This run uses the ASAP7 PDK with modified .lib files. The gates' delay, capacitance and power values were changed, so the results differ from those of the original ASAP7. The other PDK files (.lef, .gds, wire RC) are unchanged.

<file path="src/rtl/mux_row_reader.sv">
// Sequential reader for a 16:1 column mux: steps the column select, waits SETTLE
// cycles per column, samples mux_out and assembles the bits into a 16-bit word.
module mux_row_reader #(
    parameter int SETTLE = 1
) (
    input  logic        clk,
    input  logic        rst,
    input  logic        start,
    input  logic        abort,
    input  logic [3:0]  first_col,
    input  logic [4:0]  count,
    input  logic        mux_out,
    output logic [3:0]  sel,
    output logic [15:0] data,
    output logic        busy,
    output logic        valid
);

    localparam logic [2:0] SETTLE_V = 3'(SETTLE);

    typedef enum logic {
        IDLE = 1'b0,
        SCAN = 1'b1
    } state_t;

    state_t      state_reg, state_next;
    logic [3:0]  sel_reg, sel_next;
    logic [15:0] data_reg, data_next;
    logic        busy_reg, busy_next;
    logic        valid_reg, valid_next;
    logic [2:0]  settle_reg, settle_next;
    logic [4:0]  remaining_reg, remaining_next;

    always_ff @(posedge clk or posedge rst) begin
        if (rst) begin
            state_reg     <= IDLE;
            sel_reg       <= 4'd0;
            data_reg      <= 16'd0;
            busy_reg      <= 1'b0;
            valid_reg     <= 1'b0;
            settle_reg    <= 3'd0;
            remaining_reg <= 5'd0;
        end else begin
            state_reg     <= state_next;
            sel_reg       <= sel_next;
            data_reg      <= data_next;
            busy_reg      <= busy_next;
            valid_reg     <= valid_next;
            settle_reg    <= settle_next;
            remaining_reg <= remaining_next;
        end
    end

    always_comb begin
        state_next     = state_reg;
        sel_next       = sel_reg;
        data_next      = data_reg;
        busy_next      = busy_reg;
        valid_next     = 1'b0;
        settle_next    = settle_reg;
        remaining_next = remaining_reg;
        case (state_reg)
            IDLE: begin
                if (start) begin
                    sel_next       = first_col;
                    data_next      = 16'd0;
                    remaining_next = (count == 5'd0) ? 5'd16 : count;
                    settle_next    = SETTLE_V;
                    busy_next      = 1'b1;
                    state_next     = SCAN;
                end
            end
            SCAN: begin
                // abort wins over a coincident sample edge, so that sample is dropped
                if (abort) begin
                    state_next = IDLE;
                    busy_next  = 1'b0;
                end else if (settle_reg != 3'd0) begin
                    settle_next = settle_reg - 3'd1;
                end else begin
                    data_next[sel_reg] = mux_out;
                    remaining_next     = remaining_reg - 5'd1;
                    if (remaining_reg == 5'd1) begin
                        state_next = IDLE;
                        busy_next  = 1'b0;
                        valid_next = 1'b1;
                    end else begin
                        sel_next    = sel_reg + 4'd1;
                        settle_next = SETTLE_V;
                    end
                end
            end
            default: state_next = IDLE;
        endcase
    end

    assign sel   = sel_reg;
    assign data  = data_reg;
    assign busy  = busy_reg;
    assign valid = valid_reg;

endmodule

</file>
<file path="config.mk">
export PLATFORM = asap7
export DESIGN_NAME = mux_row_reader
export DESIGN_NICKNAME = d
export VERILOG_FILES = /design/src/rtl/mux_row_reader.sv
export SDC_FILE = /design/constraint.sdc
export NUM_CORES = 1
export LEC_CHECK = 0
export BUFFER_PORTS_ARGS = -buffer_cell BUFx2_ASAP7_75t_R
export CAP_MARGIN = 20
export CORE_UTILIZATION = 55
export CORNER = TC
export CTS_CLUSTER_DIAMETER = 20
export DETAILED_ROUTE_END_ITERATION = 8
export PLACE_DENSITY = 0.86
export SYNTH_ARGS = -nofsm -noshare
export SYNTH_HDL_FRONTEND = slang
export SYNTH_SLANG_ARGS = --single-unit
export TC_NLDM_LIB_FILES = /design/modified/asap7sc7p5t_AO_RVT_TT_nldm_211120.lib /design/modified/asap7sc7p5t_INVBUF_RVT_TT_nldm_220122.lib /design/modified/asap7sc7p5t_OA_RVT_TT_nldm_211120.lib /design/modified/asap7sc7p5t_SIMPLE_RVT_TT_nldm_211120.lib /design/modified/asap7sc7p5t_SEQ_RVT_TT_nldm_220123.lib
</file>
<file path="constraint.sdc">
# times in ps, capacitances in fF
create_clock -name clk -period 280 [get_ports clk]
set_input_delay 56 -clock clk [delete_from_list [all_inputs] [get_ports clk]]
set_output_delay 56 -clock clk [all_outputs]
set_load 3 [all_outputs]
</file>
<file path="asap7_excerpts/config.mk">
# From asap7/config.mk (excerpt)
# The design's config.mk overrides what is set with ?=.
export DONT_USE_CELLS          = *x1p*_ASAP7* *xp*_ASAP7*
export DONT_USE_CELLS          += SDF* ICG*
export MIN_ROUTING_LAYER       ?= M2
export MIN_CLK_ROUTING_LAYER   ?= M4
export MAX_ROUTING_LAYER       ?= M7
</file>
<file path="asap7_excerpts/tech.lef">
# From asap7/lef/asap7_tech_1x_201209.lef (excerpt)
LAYER M1
  TYPE ROUTING ;
  DIRECTION VERTICAL ;
  PITCH 0.036 ;
  WIDTH 0.018 ;
END M1
LAYER M2
  TYPE ROUTING ;
  DIRECTION HORIZONTAL ;
  WIDTH 0.018 ;
  PITCH 0.045 0.036 ;
END M2
LAYER M3
  TYPE ROUTING ;
  DIRECTION VERTICAL ;
  PITCH 0.036 ;
  WIDTH 0.018 ;
END M3
LAYER M4
  TYPE ROUTING ;
  DIRECTION HORIZONTAL ;
  PITCH 0.048 ;
  WIDTH 0.024 ;
END M4
LAYER M5
  TYPE ROUTING ;
  DIRECTION VERTICAL ;
  PITCH 0.048 ;
  WIDTH 0.024 ;
END M5
LAYER M6
  TYPE ROUTING ;
  DIRECTION HORIZONTAL ;
  PITCH 0.064 ;
  WIDTH 0.032 ;
END M6
LAYER M7
  TYPE ROUTING ;
  DIRECTION VERTICAL ;
  PITCH 0.064 ;
  WIDTH 0.032 ;
  TYPE ROUTING ;
  DIRECTION VERTICAL ;
END M7
# From asap7/lef/asap7sc7p5t_28_R_1x_220121a.lef (excerpt)
SITE asap7sc7p5t
  CLASS CORE ;
  SIZE 0.054 BY 0.270 ;
END asap7sc7p5t
</file>
<file path="asap7_excerpts/setRC.tcl">
# From asap7/setRC.tcl (excerpt)
# Resistance in kohm and capacitance in fF, per um of wire. Final timing uses extracted values instead.
set_layer_rc -layer M2 -resistance 4.62311E-02 -capacitance 1.84542E-01
set_layer_rc -layer M3 -resistance 3.63251E-02 -capacitance 1.53955E-01
set_layer_rc -layer M4 -resistance 2.03083E-02 -capacitance 1.89434E-01
set_layer_rc -layer M5 -resistance 1.93005E-02 -capacitance 1.71593E-01
set_layer_rc -layer M6 -resistance 1.18619E-02 -capacitance 1.76146E-01
set_layer_rc -layer M7 -resistance 1.25311E-02 -capacitance 1.47030E-01
set_wire_rc -signal -resistance 3.23151E-02 -capacitance 1.73323E-01
set_wire_rc -clock -resistance 5.13971E-02 -capacitance 1.44549E-01
</file>
<file path="asap7_excerpts/modified/cells.lib">
/* Modified .lib (not the original ASAP7 values) */
/* An excerpt, not the whole library; the values are the modified ones that the flow read. Cells:
   for some kinds of gate, the type with the most instances after synthesis of run 1. Some cells of
   the worst setup path after layout of run 1 are included. Delay tables are given for some arcs of
   that path, cut to the rows and columns near its slews and loads. Of an arc's conditions, only
   those that set its delay on the path are kept. Further tables are examples, with their first few
   index points only. Units and nominal conditions, the same in each file, are given once.
   Everything else is left out. */
/* /design/modified/asap7sc7p5t_AO_RVT_TT_nldm_211120.lib (modified) */
library (asap7sc7p5t_AO_RVT_TT_nldm_211120) {
  delay_model : table_lookup;
  capacitive_load_unit (1,ff);
  leakage_power_unit : "1pW";
  time_unit : "1ps";
  voltage_unit : "1V";
  nom_voltage : 0.7;
  lu_table_template (delay_template_7x7_x1) {
    variable_1 : input_net_transition;
    variable_2 : total_output_net_capacitance;
  }
  cell (AO21x1_ASAP7_75t_R) {
    area : 0.08748;
    leakage_power () {
      value : 118.906;
    }
    pin (Y) {
      direction : output;
      function : "(A1 * A2) + (B)";
    }
    pin (A1) {
      direction : input;
      capacitance : 0.67279;
    }
    pin (A2) {
      direction : input;
      capacitance : 0.689724;
    }
    pin (B) {
      direction : input;
      capacitance : 0.690592;
    }
  }
  cell (AO21x2_ASAP7_75t_R) {
    area : 0.10206;
    pin (Y) {
      direction : output;
      function : "(A1 * A2) + (B)";
      timing () {
        related_pin : "B";
        timing_sense : positive_unate;
        timing_type : combinational;
        when : "(!A1 * A2)";
        cell_fall (delay_template_7x7_x1) {
          index_1 ("5, 10, 20, 40");
          index_2 ("1.44, 2.88");
          values ( \
            "34.249, 38.9526", \
            "35.9498, 40.6517", \
            "39.4057, 44.14", \
            "46.0652, 50.7416" \
          );
        }
      }
    }
    pin (A1) {
      direction : input;
      capacitance : 0.67317;
    }
    pin (A2) {
      direction : input;
      capacitance : 0.691878;
    }
    pin (B) {
      direction : input;
      capacitance : 0.69266;
    }
  }
  cell (AO221x1_ASAP7_75t_R) {
    area : 0.1458;
    pin (Y) {
      direction : output;
      function : "(A1 * A2) + (B1 * B2) + (C)";
      timing () {
        related_pin : "B1";
        timing_sense : positive_unate;
        timing_type : combinational;
        when : "(A1 * !A2 * B2 * !C)";
        cell_fall (delay_template_7x7_x1) {
          index_1 ("10, 20, 40");
          index_2 ("0.72, 1.44, 2.88");
          values ( \
            "37.9875, 42.8225, 50.8262", \
            "41.5846, 46.4142, 54.4171", \
            "49.4022, 54.3069, 62.2401" \
          );
        }
      }
    }
    pin (A1) {
      direction : input;
      capacitance : 0.571011;
    }
    pin (A2) {
      direction : input;
      capacitance : 0.529503;
    }
    pin (B1) {
      direction : input;
      capacitance : 0.626582;
    }
    pin (B2) {
      direction : input;
      capacitance : 0.586794;
    }
    pin (C) {
      direction : input;
      capacitance : 0.582806;
    }
  }
}
/* /design/modified/asap7sc7p5t_INVBUF_RVT_TT_nldm_220122.lib (modified) */
library (asap7sc7p5t_INVBUF_RVT_TT_nldm_211120) {
  lu_table_template (delay_template_7x7_x1) {
    variable_1 : input_net_transition;
    variable_2 : total_output_net_capacitance;
  }
  power_lut_template (power_template_7x7_x1) {
    variable_1 : input_transition_time;
    variable_2 : total_output_net_capacitance;
  }
  cell (BUFx2_ASAP7_75t_R) {
    area : 0.0729;
    leakage_power () {
      value : 237.381;
    }
    pin (Y) {
      direction : output;
      function : "A";
    }
    pin (A) {
      direction : input;
      capacitance : 0.635792;
    }
  }
  cell (BUFx6f_ASAP7_75t_R) {
    area : 0.1458;
    pin (Y) {
      direction : output;
      function : "A";
      timing () {
        related_pin : "A";
        timing_sense : positive_unate;
        timing_type : combinational;
        cell_fall (delay_template_7x7_x1) {
          index_1 ("5, 10, 20");
          index_2 ("23.04, 46.08, 92.16");
          values ( \
            "38.5767, 55.8945, 90.0524", \
            "41.0739, 58.3868, 92.5675", \
            "45.8355, 63.123, 97.2378" \
          );
        }
      }
    }
    pin (A) {
      direction : input;
      capacitance : 1.43142;
    }
  }
  cell (INVx1_ASAP7_75t_R) {
    area : 0.04374;
    leakage_power () {
      value : 42.4618;
    }
    pin (Y) {
      direction : output;
      function : "!A";
      timing () {
        related_pin : "A";
        timing_sense : negative_unate;
        timing_type : combinational;
        cell_rise (delay_template_7x7_x1) {
          index_1 ("5, 10");
          index_2 ("0.72, 1.44");
          values ( \
            "8.21951, 11.7111", \
            "10.3522, 13.8229" \
          );
        }
      }
      internal_power () {
        related_pin : "A";
        rise_power (power_template_7x7_x1) {
          index_1 ("5, 10, 20");
          index_2 ("0.72, 1.44, 2.88");
          values ( \
            "0.203032, 0.208344, 0.211933", \
            "0.194116, 0.199127, 0.200662", \
            "0.19099, 0.194158, 0.200455" \
          );
        }
      }
    }
    pin (A) {
      direction : input;
      capacitance : 0.657124;
    }
  }
}
/* /design/modified/asap7sc7p5t_OA_RVT_TT_nldm_211120.lib (modified) */
library (asap7sc7p5t_OA_RVT_TT_nldm_211120) {
  lu_table_template (delay_template_7x7_x1) {
    variable_1 : input_net_transition;
    variable_2 : total_output_net_capacitance;
  }
  cell (OAI21x1_ASAP7_75t_R) {
    area : 0.11664;
    leakage_power () {
      value : 144.288;
    }
    pin (Y) {
      direction : output;
      function : "(!A1 * !A2) + (!B)";
      timing () {
        related_pin : "A1";
        timing_sense : negative_unate;
        timing_type : combinational;
        cell_rise (delay_template_7x7_x1) {
          index_1 ("5, 10");
          index_2 ("0.72, 1.44, 2.88");
          values ( \
            "8.78186, 11.2042, 16.0116", \
            "10.0713, 12.518, 17.3557" \
          );
        }
      }
    }
    pin (A1) {
      direction : input;
      capacitance : 1.40162;
    }
    pin (A2) {
      direction : input;
      capacitance : 1.20015;
    }
    pin (B) {
      direction : input;
      capacitance : 1.57587;
    }
  }
}
/* /design/modified/asap7sc7p5t_SIMPLE_RVT_TT_nldm_211120.lib (modified) */
library (asap7sc7p5t_SIMPLE_RVT_TT_nldm_211120) {
  lu_table_template (delay_template_7x7_x1) {
    variable_1 : input_net_transition;
    variable_2 : total_output_net_capacitance;
  }
  power_lut_template (power_template_7x7_x1) {
    variable_1 : input_transition_time;
    variable_2 : total_output_net_capacitance;
  }
  cell (AND2x4_ASAP7_75t_R) {
    area : 0.1458;
    pin (Y) {
      direction : output;
      function : "(A * B)";
      timing () {
        related_pin : "A";
        timing_sense : positive_unate;
        timing_type : combinational;
        cell_fall (delay_template_7x7_x1) {
          index_1 ("40, 80");
          index_2 ("2.88, 5.76, 11.52");
          values ( \
            "24.842, 27.2936, 31.5202", \
            "32.3591, 35.0718, 39.4554" \
          );
        }
      }
    }
    pin (A) {
      direction : input;
      capacitance : 1.4524;
    }
    pin (B) {
      direction : input;
      capacitance : 1.40071;
    }
  }
  cell (AND3x1_ASAP7_75t_R) {
    area : 0.08748;
    leakage_power () {
      value : 102.775;
    }
    pin (Y) {
      direction : output;
      function : "(A * B * C)";
      internal_power () {
        related_pin : "C";
        rise_power (power_template_7x7_x1) {
          index_1 ("5, 10, 20");
          index_2 ("0.72, 1.44, 2.88");
          values ( \
            "0.0923038, 0.0963302, 0.100658", \
            "0.0892685, 0.0931104, 0.097464", \
            "0.0847936, 0.0882794, 0.090442" \
          );
        }
      }
    }
    pin (A) {
      direction : input;
      capacitance : 0.837452;
    }
    pin (B) {
      direction : input;
      capacitance : 0.785281;
    }
    pin (C) {
      direction : input;
      capacitance : 0.784252;
    }
  }
  cell (NAND2x1_ASAP7_75t_R) {
    area : 0.08748;
    leakage_power () {
      value : 145.064;
    }
    pin (Y) {
      direction : output;
      function : "(!A) + (!B)";
      timing () {
        related_pin : "A";
        timing_sense : negative_unate;
        timing_type : combinational;
        cell_rise (delay_template_7x7_x1) {
          index_1 ("5, 10, 20");
          index_2 ("0.72, 1.44, 2.88");
          values ( \
            "9.33939, 12.0072, 17.2105", \
            "10.8833, 13.6386, 18.8246", \
            "14.1756, 16.879, 22.1293" \
          );
        }
      }
    }
    pin (A) {
      direction : input;
      capacitance : 1.02979;
    }
    pin (B) {
      direction : input;
      capacitance : 1.02994;
    }
  }
  cell (NOR2x1_ASAP7_75t_R) {
    area : 0.08748;
    leakage_power () {
      value : 92.731;
    }
    pin (Y) {
      direction : output;
      function : "(!A * !B)";
      timing () {
        related_pin : "A";
        timing_sense : negative_unate;
        timing_type : combinational;
        cell_rise (delay_template_7x7_x1) {
          index_1 ("5, 10, 20");
          index_2 ("0.72, 1.44, 2.88");
          values ( \
            "6.7422, 8.78036, 12.7955", \
            "7.83449, 9.88874, 13.9248", \
            "9.56874, 11.8546, 15.9123" \
          );
        }
      }
    }
    pin (A) {
      direction : input;
      capacitance : 1.41192;
    }
    pin (B) {
      direction : input;
      capacitance : 1.43422;
    }
  }
  cell (OR3x1_ASAP7_75t_R) {
    area : 0.08748;
    leakage_power () {
      value : 131.386;
    }
    pin (Y) {
      direction : output;
      function : "(A) + (B) + (C)";
      timing () {
        related_pin : "A";
        timing_sense : positive_unate;
        timing_type : combinational;
        cell_rise (delay_template_7x7_x1) {
          index_1 ("5, 10");
          index_2 ("0.72, 1.44");
          values ( \
            "9.44634, 11.6191", \
            "10.6361, 12.8048" \
          );
        }
      }
    }
    pin (A) {
      direction : input;
      capacitance : 0.632915;
    }
    pin (B) {
      direction : input;
      capacitance : 0.591776;
    }
    pin (C) {
      direction : input;
      capacitance : 0.592082;
    }
  }
  cell (TIEHIx1_ASAP7_75t_R) {
    area : 0.04374;
    leakage_power () {
      value : 0.754076;
    }
    pin (H) {
      direction : output;
      function : "1";
    }
  }
}
/* /design/modified/asap7sc7p5t_SEQ_RVT_TT_nldm_220123.lib (modified) */
library (asap7sc7p5t_SEQ_RVT_TT_nldm_220123) {
  lu_table_template (delay_template_7x7) {
    variable_1 : input_net_transition;
    variable_2 : total_output_net_capacitance;
  }
  power_lut_template (passive_power_template_7x1) {
    variable_1 : input_transition_time;
  }
  cell (DFFASRHQNx1_ASAP7_75t_R) {
    area : 0.37908;
    leakage_power () {
      value : 251.043;
    }
    pin (QN) {
      direction : output;
      function : "IQN";
      timing () {
        related_pin : "CLK";
        timing_sense : non_unate;
        timing_type : rising_edge;
        cell_fall (delay_template_7x7) {
          index_1 ("20, 40, 80");
          index_2 ("2.88, 5.76, 11.52, 23.04");
          values ( \
            "50.6143, 60.0164, 75.1513, 102.293", \
            "54.5817, 63.9866, 79.1322, 106.253", \
            "60.3363, 69.7437, 84.8918, 112.02" \
          );
        }
      }
    }
    pin (CLK) {
      direction : input;
      capacitance : 0.661946;
      internal_power () {
        when : "(!D * !RESETN * !SETN * !QN)";
        rise_power (passive_power_template_7x1) {
          index_1 ("5, 10");
          values ( \
            "0.312406, 0.309006" \
          );
        }
      }
    }
    pin (D) {
      direction : input;
      capacitance : 0.803201;
    }
    pin (RESETN) {
      direction : input;
      capacitance : 1.0579;
    }
    pin (SETN) {
      direction : input;
      capacitance : 1.54361;
    }
    ff (IQN,IQNN) {
      clear : "!SETN";
      clocked_on : "CLK";
      next_state : "!D";
      preset : "!RESETN";
    }
  }
}
</file>
# results with the modified .lib
=== After elaboration in Yosys (flattened, before gate mapping) ===
Index checks and enable logic that the tools add are counted.
W data, S select, Z words.

* Add/sub/neg operators: 3
* Magnitude comparators: 2
* Eq/ne operators: 8
* Mux-type cells: 36
* Bitwise operators: 1
* Reduce and logical (&&, ||, !) cells: 7

{| class="wikitable"
|+ Operators by type and width
! kind !! count
|-
| $mux W16 || 3
|-
| $pmux W16 S2 || 1
|-
| $mux W5 || 4
|-
| $bwmux W16 || 1
|-
| $mux W4 || 4
|-
| $mux W1 || 13
|-
| $mux W3 || 4
|-
| $pmux W5 S2 || 1
|-
| $reduce_and A3 Y1 || 3
|-
| $ne A2 B2 Y1 const B || 4
|-
| $pmux W4 S2 || 1
|-
| $ne A3 B3 Y1 const B || 2
|-
| $pmux W3 S2 || 1
|-
| $eq A5 B1 Y1 const B || 1
|-
| $logic_not A5 Y1 || 1
|-
| $lt A4 B5 Y1 const B || 1
|-
| $sub A5 B1 Y5 const B || 1
|-
| $add A4 B1 Y4 const B || 1
|-
| $demux W1 S4 || 1
|-
| $ge A4 B1 Y1 const B || 1
|-
| $pmux W1 S2 || 2
|-
| $reduce_and A4 Y1 || 1
|-
| $ne A3 B2 Y1 const B || 1
|-
| $reduce_bool A3 Y1 || 1
|-
| other kinds (3) || 3
|}

* Register bits after elaboration: 31
* Input port bits: 14
* Output and inout port bits: 22
* Logic and storage cells: 64

=== Longest topological paths before layout ===
Gate-level depths: netlist of run 1.

* Depth in word-level cells: 8
* Mapped depth: 7

=== Worst setup path before layout of run 1 ===
No wires, ideal clock.

* Path type: register to register
* From: register state_reg
* To: register remaining_reg[4]
* Library setup time: 18.5 ps
* Arrival time: 233.6 ps
* Data required time: 261.5 ps
* Slack: 27.9 ps
* Stages on the path, launching flop included: 8
* Clock period less this slack: 252.1 ps
* Cells stage by stage: DFFASRHQNx1 -> BUFx6f -> NOR2x1 -> AO21x2 -> BUFx12f -> BUFx12f -> OAI21x1 -> AOI22x1

* Word-level cells in the longest chain between the ends: 3

{| class="wikitable"
|+ Ends and longest elaborated chain
! what !! line !! source
|-
| start: declaration || 26 || <nowiki>state_t state_reg, state_next;</nowiki>
|-
| start signal: assignment || 44 || <nowiki>state_reg <= state_next;</nowiki>
|-
| $not A1 Y1 || -- ||
|-
| $ne A2 B2 Y1 (no source line) || -- ||
|-
| $reduce_and A3 Y1 (no source line) || -- ||
|-
| end signal: assignment || 50 || <nowiki>remaining_reg <= remaining_next;</nowiki>
|-
| end: declaration || 32 || <nowiki>logic [4:0] remaining_reg, remaining_next;</nowiki>
|}

Several ways; a longest one is shown, not always the timed one.
A chain may end at the register's enable or synchronous reset.

=== Worst setup path after layout of run 1 ===
* From: register state_reg
* To: register remaining_reg[3]

The elaborated chain is that of the path after synthesis.

=== Use of the excerpt's cells after synthesis of run 1 ===
{| class="wikitable"
|+ Cells by type
! cell type !! count !! total area (sq um)
|-
| INVx1 || 32 || 1.400
|-
| DFFASRHQNx1 || 31 || 11.751
|-
| AND3x1 || 14 || 1.225
|-
| AO21x1 || 12 || 1.050
|-
| NAND2x1 || 12 || 1.050
|-
| OR3x1 || 9 || 0.787
|-
| OAI21x1 || 8 || 0.933
|-
| BUFx2 || 7 || 0.510
|-
| NOR2x1 || 6 || 0.525
|-
| AND2x4 || 1 || 0.146
|-
| AO221x1 || 1 || 0.146
|-
| BUFx6f || 1 || 0.146
|-
| AO21x2 || 1 || 0.102
|-
| TIEHIx1 || 1 || 0.044
|-
| types not in the excerpt (22) || 78 || 9.244
|-
| all cells || 214 || 29.058
|}

=== Slew, load and delay along the final worst setup path of run 1 ===
With extracted wires. A load is pins plus wire; the timer also models wire resistance, so a delay can differ from the table's value at that load.

* Path type: register to register
* Clock arrival at the launching flip-flop: 77.9 ps

{| class="wikitable"
|+ Arc by arc
! cell type !! arc !! transitions !! wire delay to the input (ps) !! input transition (ps) !! load (fF) !! arc delay (ps)
|-
| DFFASRHQNx1 || CLK -> QN || rise -> fall || 0.0 || 49.5 || 7.92 || 70.8
|-
| AND2x4 || A -> Y || fall -> fall || 0.7 || 51.4 || 5.14 || 28.7
|-
| AO21x2 || B -> Y || fall -> fall || 0.6 || 12.2 || 2.26 || 39.4
|-
| BUFx6f || A -> Y || fall -> fall || 0.1 || 19.3 || 23.87 || 44.7
|-
| AO21x1 || A1 -> Y || fall -> fall || 1.1 || 46.4 || 0.72 || 42.0
|-
| AO221x1 || B1 -> Y || fall -> fall || 0.1 || 14.4 || 0.85 || 40.4
|}

* Arrival time: 346.5 ps
* Data required time: 351.6 ps
* Slack: 5.2 ps

# results with the modified .lib
==> results of run 1 <==
## cell families (layout without fill, tap and decap cells)
logic type	after synthesis	after routing	share of synthesized area
AND/OR/NAND/NOR	78	78	0.250
AO/OA/AOI/OAI	57	57	0.241
buffers and inverters	47	90	0.103
flip-flops	31	31	0.404
other	1	31	0.00151
## cells in the mapped netlist (2+ instances only)
cell,number,share of area
DFFASRHQNx1_ASAP7_75t_R,31,0.40
AND2x2_ASAP7_75t_R,13,0.039
OA211x2_ASAP7_75t_R,3,0.012
OAI22x1_ASAP7_75t_R,3,0.015
OAI21x1_ASAP7_75t_R,8,0.032
OA21x2_ASAP7_75t_R,5,0.018
BUFx2_ASAP7_75t_R,7,0.018
OR4x1_ASAP7_75t_R,3,0.011
NAND2x1_ASAP7_75t_R,12,0.036
NOR2x1_ASAP7_75t_R,6,0.018
BUFx3_ASAP7_75t_R,4,0.012
OR5x1_ASAP7_75t_R,2,0.0080
AO21x1_ASAP7_75t_R,12,0.036
AND5x1_ASAP7_75t_R,4,0.016
BUFx12f_ASAP7_75t_R,2,0.018
AO22x1_ASAP7_75t_R,2,0.0090
OR3x1_ASAP7_75t_R,9,0.027
AOI211x1_ASAP7_75t_R,6,0.036
OR2x2_ASAP7_75t_R,6,0.018
AO32x1_ASAP7_75t_R,6,0.024
INVx1_ASAP7_75t_R,32,0.048
AND3x1_ASAP7_75t_R,14,0.042
OA22x2_ASAP7_75t_R,3,0.015
AOI21x1_ASAP7_75t_R,4,0.016
AND4x1_ASAP7_75t_R,6,0.021
## power by group through the flow
stage                     clock, mW  sequential (mW)  combinational [mW]
after floorplan                   0            0.233               0.334
after global placement            0            0.266               0.343
after detailed placement          0            0.268               0.346
after CTS                    0.0806            0.238               0.386
after global routing         0.0847            0.241               0.405
final                        0.0795            0.239               0.390
## per-layer routing
metal,vias up,GRT usage,part of all wire
M2,1197,0.186,0.35
M3,164,0.174,0.52
M7,-,0,0
M5,0,0.0242,0.028
M4,24,0.0302,0.10
M1,861,-,-
M6,0,0,0
## through the flow
step           cells  area, µm²  total power [mW]
2_1_floorplan    244       30.4             0.567
3_3_place_gp     326       33.9             0.609
3_5_place_dp     326       33.9             0.614
4_1_cts          337       34.8             0.705
5_1_grt          339       34.9             0.731
6_report         339       34.9             0.709
## worst paths after layout
| path | endpoint | from | cells past startpoint |
|---|---|---|---|
| worst min-delay path | sel[1]$_DFFE_PP0P_ | first_col[1] | 3 |
| worst max-delay path | remaining_reg[3]$_DFFE_PP0P_ | state_reg$_DFF_PP0_ | 5 |
| worst max register to register | remaining_reg[3]$_DFFE_PP0P_ | state_reg$_DFF_PP0_ | 5 |
| worst min register to register | data[4]$_DFFE_PP0P_ | data[4]$_DFFE_PP0P_ | 1 |
| min in group asynchronous | data[14]$_DFFE_PP0P_ | rst | 3 |
| max in group asynchronous | data[0]$_DFFE_PP0P_ | rst | 3 |
## critical path, delay by kind of cell (launching register included)
kind                   cells  cell delay (ps)
AOI/OAI and AO/OA          3              122
DFF                        1               71
buffers and inverters      1               45
and+or+nand+nor            1               29
## repair_timing
| action | in CTS | in global routing |
|---|---|---|
| pin swaps | 0 | 0 |
| endpoints found under the setup margin | 4 | 1 |
| resized for setup | 2 | 0 |
| setup buffers | 4 | 2 |
| endpoints found under the hold margin | 0 | 0 |
| hold buffers | 0 | 0 |
| cloned | 0 | 0 |
## area by class of cell
| type | count | area [µm²] | area share |
|---|---|---|---|
| clock inverter | 2 | 0.131 | 0.00376 |
| inverter | 33 | 1.50 | 0.0430 |
| tie | 31 | 1.36 | 0.0388 |
| timing repair buffer | 50 | 4.04 | 0.116 |
| sequential | 31 | 11.8 | 0.336 |
| clock buffer | 5 | 0.365 | 0.0104 |
| tap | 52 | 1.52 | 0.0434 |
| multi-input combinational | 135 | 14.3 | 0.409 |
==> flow_summary.json, run 1 <==
{
  "hold_violations": 0,
  "cts.reportedPaths.clkPinSlew_ps": 52,
  "power.ir.vdd_worst_mv": 4.50,
  "path_class": "reg2reg",
  "drt_first_iter_violations": 71,
  "placement.io_buffers": 35,
  "die_w_um": 9.27,
  "vias_per_cell": 6.63,
  "dr_wl_m3_um": 298,
  "drive_above_1_share": 0.331,
  "grt_pass1_wl_um": 954,
  "pin_count_of_the_biggest_net_entering_global_routing": 32,
  "worst-endpoint-required_ps": 352,
  "worst-r2r-setup-slack_ps": 5,
  "outcome": "finished, final reports clean",
  "whs_ps": 13.7,
  "htreeDepth": 2,
  "setup.worst_path.start_class": "register",
  "tritoncts": "done",
  "max_slew_margin": 0.651,
  "crit_path_cell_trace": "AND2x4, AO21x2, BUFx6f, AO21x1, AO221x1",
  "synth-seq-cells": 31,
  "synth-seq-area-share": 0.404,
  "ys.flop_type": "DFFASRHQNx1_ASAP7_75t_R",
  "post_synth.cell_area_avg_um2": 0.136,
  "numCtsBuffers": 5,
  "clock_path_buffers": 2,
  "fp-row-count": 26,
  "finalCritPeriodShare": 0.981,
  "power.sequential.fraction": 0.337,
  "post-place-ws_ps": 6.02,
  "final_common_cell": "BUFx2_ASAP7_75t_R",
  "drt_pre_antenna_iters": 5,
  "setup_tns_ps": 0,
  "m4WireLength_um": 60,
  "grt_overflow": 0,
  "post-route-min-period_ps": 275,
  "layout.cells.most_common_list": "BUFx2_ASAP7_75t_R (40), DFFASRHQNx1_ASAP7_75t_R (31), TIEHIx1_ASAP7_75t_R (31), INVx1_ASAP7_75t_R (30), AND3x1_ASAP7_75t_R (14)",
  "initial_cell_density_of_the_core": 0.572,
  "per_cell_routed_wire_length_um": 1.69,
  "hold_class": "in2reg",
  "gr-usage-all-layers": 0.0850,
  "maxCapViolations": 0,
  "switch_pwr_mw": 0.331,
  "power.density_cell_area_nw_per_um2": 20300,
  "max_slew.worst_pin.slew_ps": 112,
  "share_comb_of_total_power": 0.551,
  "nNetsFinal": 301,
  "chipHeight_um": 9.27,
  "die_area_um2": 85.9,
  "rsz0062_at_grt": "false",
  "ios": 36,
  "setup-violations-final": 0,
  "postLayoutSetupSlackWorst_ps": 5.18,
  "finalMaxSlewViolations": 0,
  "drcViolationCount": 0,
  "diodes": 0,
  "yosysWarnings": 1,
  "drt-m2-wl_um": 198,
  "synthesis.area_um2": 29.1,
  "timing.critical_path.slowest_cell_delay_ps": 71,
  "post-route-util": 0.688,
  "crit_arrival_ps": 346,
  "timing.critical_path.fanout_max": 22,
  "synthesis.instances": 214,
  "synth_async_sr_flop_share": 1.00,
  "clock.fmax_mhz": 3640,
  "clkSinkCount": 31,
  "routed_wl_um": 573,
  "fin_skew_ps": 8.14,
  "nFillCells": 278,
  "area_growth_pct": 20.2,
  "finalWeightedCongestion": 0.514,
  "dp_hpwl_um": 426,
  "crit_path_top_delay_cell": "DFFASRHQNx1_ASAP7_75t_R",
  "overall_via_count_from_detail_route": 2246,
  "switching_share": 0.467,
  "via_count_of_the_first_global_routing_pass": 2193,
  "cts_root_buf": "BUFx2_ASAP7_75t_R",
  "detail-route-antenna-nets": 0,
  "largest_register_ff_count": 16,
  "total_leakage_power_nw": 27.3,
  "coreArea_um2": 50.8,
  "internal_power_mw": 0.377,
  "yosysUniqueCellTypes": 36,
  "clockPowerShare": 0.112,
  "clock_latency_at_the_later_pin_of_the_worst_skew_pair_ps": 79,
  "endpoint_type_of_the_worst_setup_path": "register"
}
No activity file was read; power rests on OpenSTA's default activity.
==> inputs of run 2 (changes only) <==
--- a/config.mk
+++ b/config.mk
@@ -7,11 +7,11 @@
 export LEC_CHECK = 0
 export BUFFER_PORTS_ARGS = -buffer_cell BUFx2_ASAP7_75t_R
 export CAP_MARGIN = 20
-export CORE_UTILIZATION = 55
+export CORE_UTILIZATION = 57
 export CORNER = TC
 export CTS_CLUSTER_DIAMETER = 20
 export DETAILED_ROUTE_END_ITERATION = 8
-export PLACE_DENSITY = 0.86
+export PLACE_DENSITY = 0.88
 export SYNTH_ARGS = -nofsm -noshare
 export SYNTH_HDL_FRONTEND = slang
 export SYNTH_SLANG_ARGS = --single-unit
# results with the modified .lib
==> run 2 against run 1 <==
Effect of this change:
- clock skew fell by 0.17 ps
- register-to-register slack improved by 6 ps
- largest cell class unchanged
- sequential share of layout area grew 0.14 points
- core utilization is 1.3 points higher
- clock power increased by 0.5%
- first-iteration DRC count up 44%
- maximum frequency increased by 2.1%
- critical path depth unchanged
- cell area is 0.42% lower
- sequential cell count is the same
==> flow_summary.json, run 2 (synthesis results as in run 1) <==
{
  "numCtsBuffers": 5,
  "max_slew_margin": 0.333,
  "finalCritPeriodShare": 0.961,
  "largest_register_ff_count": 16,
  "rsz0062_at_grt": "false",
  "crit_arrival_ps": 341,
  "m4WireLength_um": 54,
  "post_dp_cell_area_um2": 33.9,
  "via_count_of_the_first_global_routing_pass": 2095,
  "design_power_total_mw": 0.707,
  "grt_overflow": 0,
  "drt-m2-wl_um": 195,
  "post-route-min-period_ps": 269,
  "finalMaxSlewViolations": 0,
  "die_w_um": 9.14,
  "timing.critical_path.fanout_max": 7,
  "clkSinkCount": 31,
  "fp-row-count": 26,
  "layout.cells.most_common_list": "BUFx2_ASAP7_75t_R (40), INVx1_ASAP7_75t_R (32), DFFASRHQNx1_ASAP7_75t_R (31), TIEHIx1_ASAP7_75t_R (31), AND3x1_ASAP7_75t_R (14)",
  "cts.reportedPaths.clkPinSlew_ps": 52,
  "overall_via_count_from_detail_route": 2261,
  "whs_ps": 14.7,
  "drcViolationCount": 0,
  "drt_pre_antenna_iters": 4,
  "dp_hpwl_um": 417,
  "critical-path-top-delay-family": "compound AO/OA/AOI/OAI gates",
  "worst-path-buf-inv": 1,
  "holdBufCountCts": 0,
  "vias_per_cell": 6.69,
  "timing.critical_path.slowest_cell_delay_ps": 71,
  "finish.instance_area_um2": 34.8,
  "placement.io_buffers": 35,
  "power.ir.vdd_worst_mv": 4.19,
  "diodes": 0,
  "setup-violations-final": 0,
  "worst-endpoint-required_ps": 352,
  "clock_path_buffers": 2,
  "path_class": "reg2reg",
  "area_growth_pct": 19.7,
  "cts_root_buf": "BUFx2_ASAP7_75t_R",
  "initial_cell_density_of_the_core": 0.585,
  "outcome": "finished, final reports clean",
  "finalWeightedCongestion": 0.496,
  "drt_first_iter_violations": 102,
  "ios": 36,
  "endpoint_type_of_the_worst_setup_path": "register",
  "coreArea_um2": 49.7,
  "detail-route-antenna-nets": 0,
  "final_common_cell": "BUFx2_ASAP7_75t_R",
  "crit_path_top_delay_cell": "DFFASRHQNx1_ASAP7_75t_R",
  "setup_tns_ps": 0,
  "gr-usage-all-layers": 0.0841,
  "post-route-util": 0.701,
  "clock_latency_at_the_later_pin_of_the_worst_skew_pair_ps": 78,
  "pin_count_of_the_biggest_net_entering_global_routing": 32,
  "hold_class": "in2reg",
  "setup.worst_path.start_class": "register",
  "die_area_um2": 83.5,
  "maxCapViolations": 0,
  "max_slew.worst_pin.slew_ps": 213,
  "drive_above_1_share": 0.322,
  "power.density_cell_area_nw_per_um2": 20300,
  "total_leakage_power_nw": 27.0,
  "crit_path_cell_trace": "AND2x4, AO21x2, BUFx3, AO21x1, AO221x1",
  "routed_wl_um": 553,
  "per_cell_routed_wire_length_um": 1.64,
  "fin_skew_ps": 7.97,
  "nNetsFinal": 299,
  "grt_pass1_wl_um": 933,
  "dr_wl_m3_um": 279,
  "chipHeight_um": 9.14,
  "nFillCells": 258,
  "tritoncts": "done",
  "htreeDepth": 2,
  "hold_violations": 0,
  "clock.fmax_mhz": 3720
}
==> run 2: cell count changes in the layout (fill, tap and decap cells not counted), sizes merged <==
cell  delta
BUF      -2
INV      +1
==> run 2: final cells by class <==
type	count	area, µm²	area share
Clock buffer	5	0.365	0.0105
Clock inverter	3	0.160	0.00461
Inverter	33	1.50	0.0432
Multi-Input combinational cell	135	14.3	0.410
Sequential cell	31	11.8	0.338
Tap cell	52	1.52	0.0436
Tie cell	31	1.36	0.0390
Timing Repair Buffer	48	3.86	0.111
==> run 2: worst reg2reg max path, stage delays in order, from the launching register on <==
cell	delay [ps]
DFFASRHQNx1_ASAP7_75t_R	71
AND2x4_ASAP7_75t_R	30
AO21x2_ASAP7_75t_R	45
BUFx3_ASAP7_75t_R	43
AO21x1_ASAP7_75t_R	37
AO221x1_ASAP7_75t_R	40
==> run 2: worst paths after layout <==
path	from	depth (start not counted)	endpoint	slack (ps)
min	first_col[1]	3	sel[1]$_DFFE_PP0P_	15
min reg2reg	data[4]$_DFFE_PP0P_	1	data[4]$_DFFE_PP0P_	42
max	state_reg$_DFF_PP0_	5	remaining_reg[3]$_DFFE_PP0P_	11
max in group asynchronous	rst	2	data[0]$_DFFE_PP0P_	195
min in group asynchronous	rst	2	sel[1]$_DFFE_PP0P_	48
max reg2reg	state_reg$_DFF_PP0_	5	remaining_reg[3]$_DFFE_PP0P_	11
==> run 2: report_power, final <==
part           internal (mW)  switching [mW]  leakage, nW
sequential             0.188          0.0507         4.40
combinational          0.166           0.223         21.9
clock                 0.0237          0.0562        0.700
total                  0.377           0.330         27.0
==> run 2: routing by layer <==
metal	share of wire	track usage
M4	0.098	0.0244
M6	0	0
M5	0.043	0.0310
M7	0	0
M3	0.50	0.171
M2	0.35	0.183
==> run 2: per-stage QoR <==
step           setup WS (ps)  std cells
2_1_floorplan           27.9        244
3_3_place_gp            10.9        326
3_5_place_dp            9.86        326
4_1_cts                 11.3        338
5_1_grt                 6.05        338
6_report                10.9        338
==> run 2: what timing repair did <==
action                                 CTS  global route
endpoints found under the hold margin    0             0
setup endpoints to repair                4             0
setup buffers                            4             0
resized for setup                        2             0
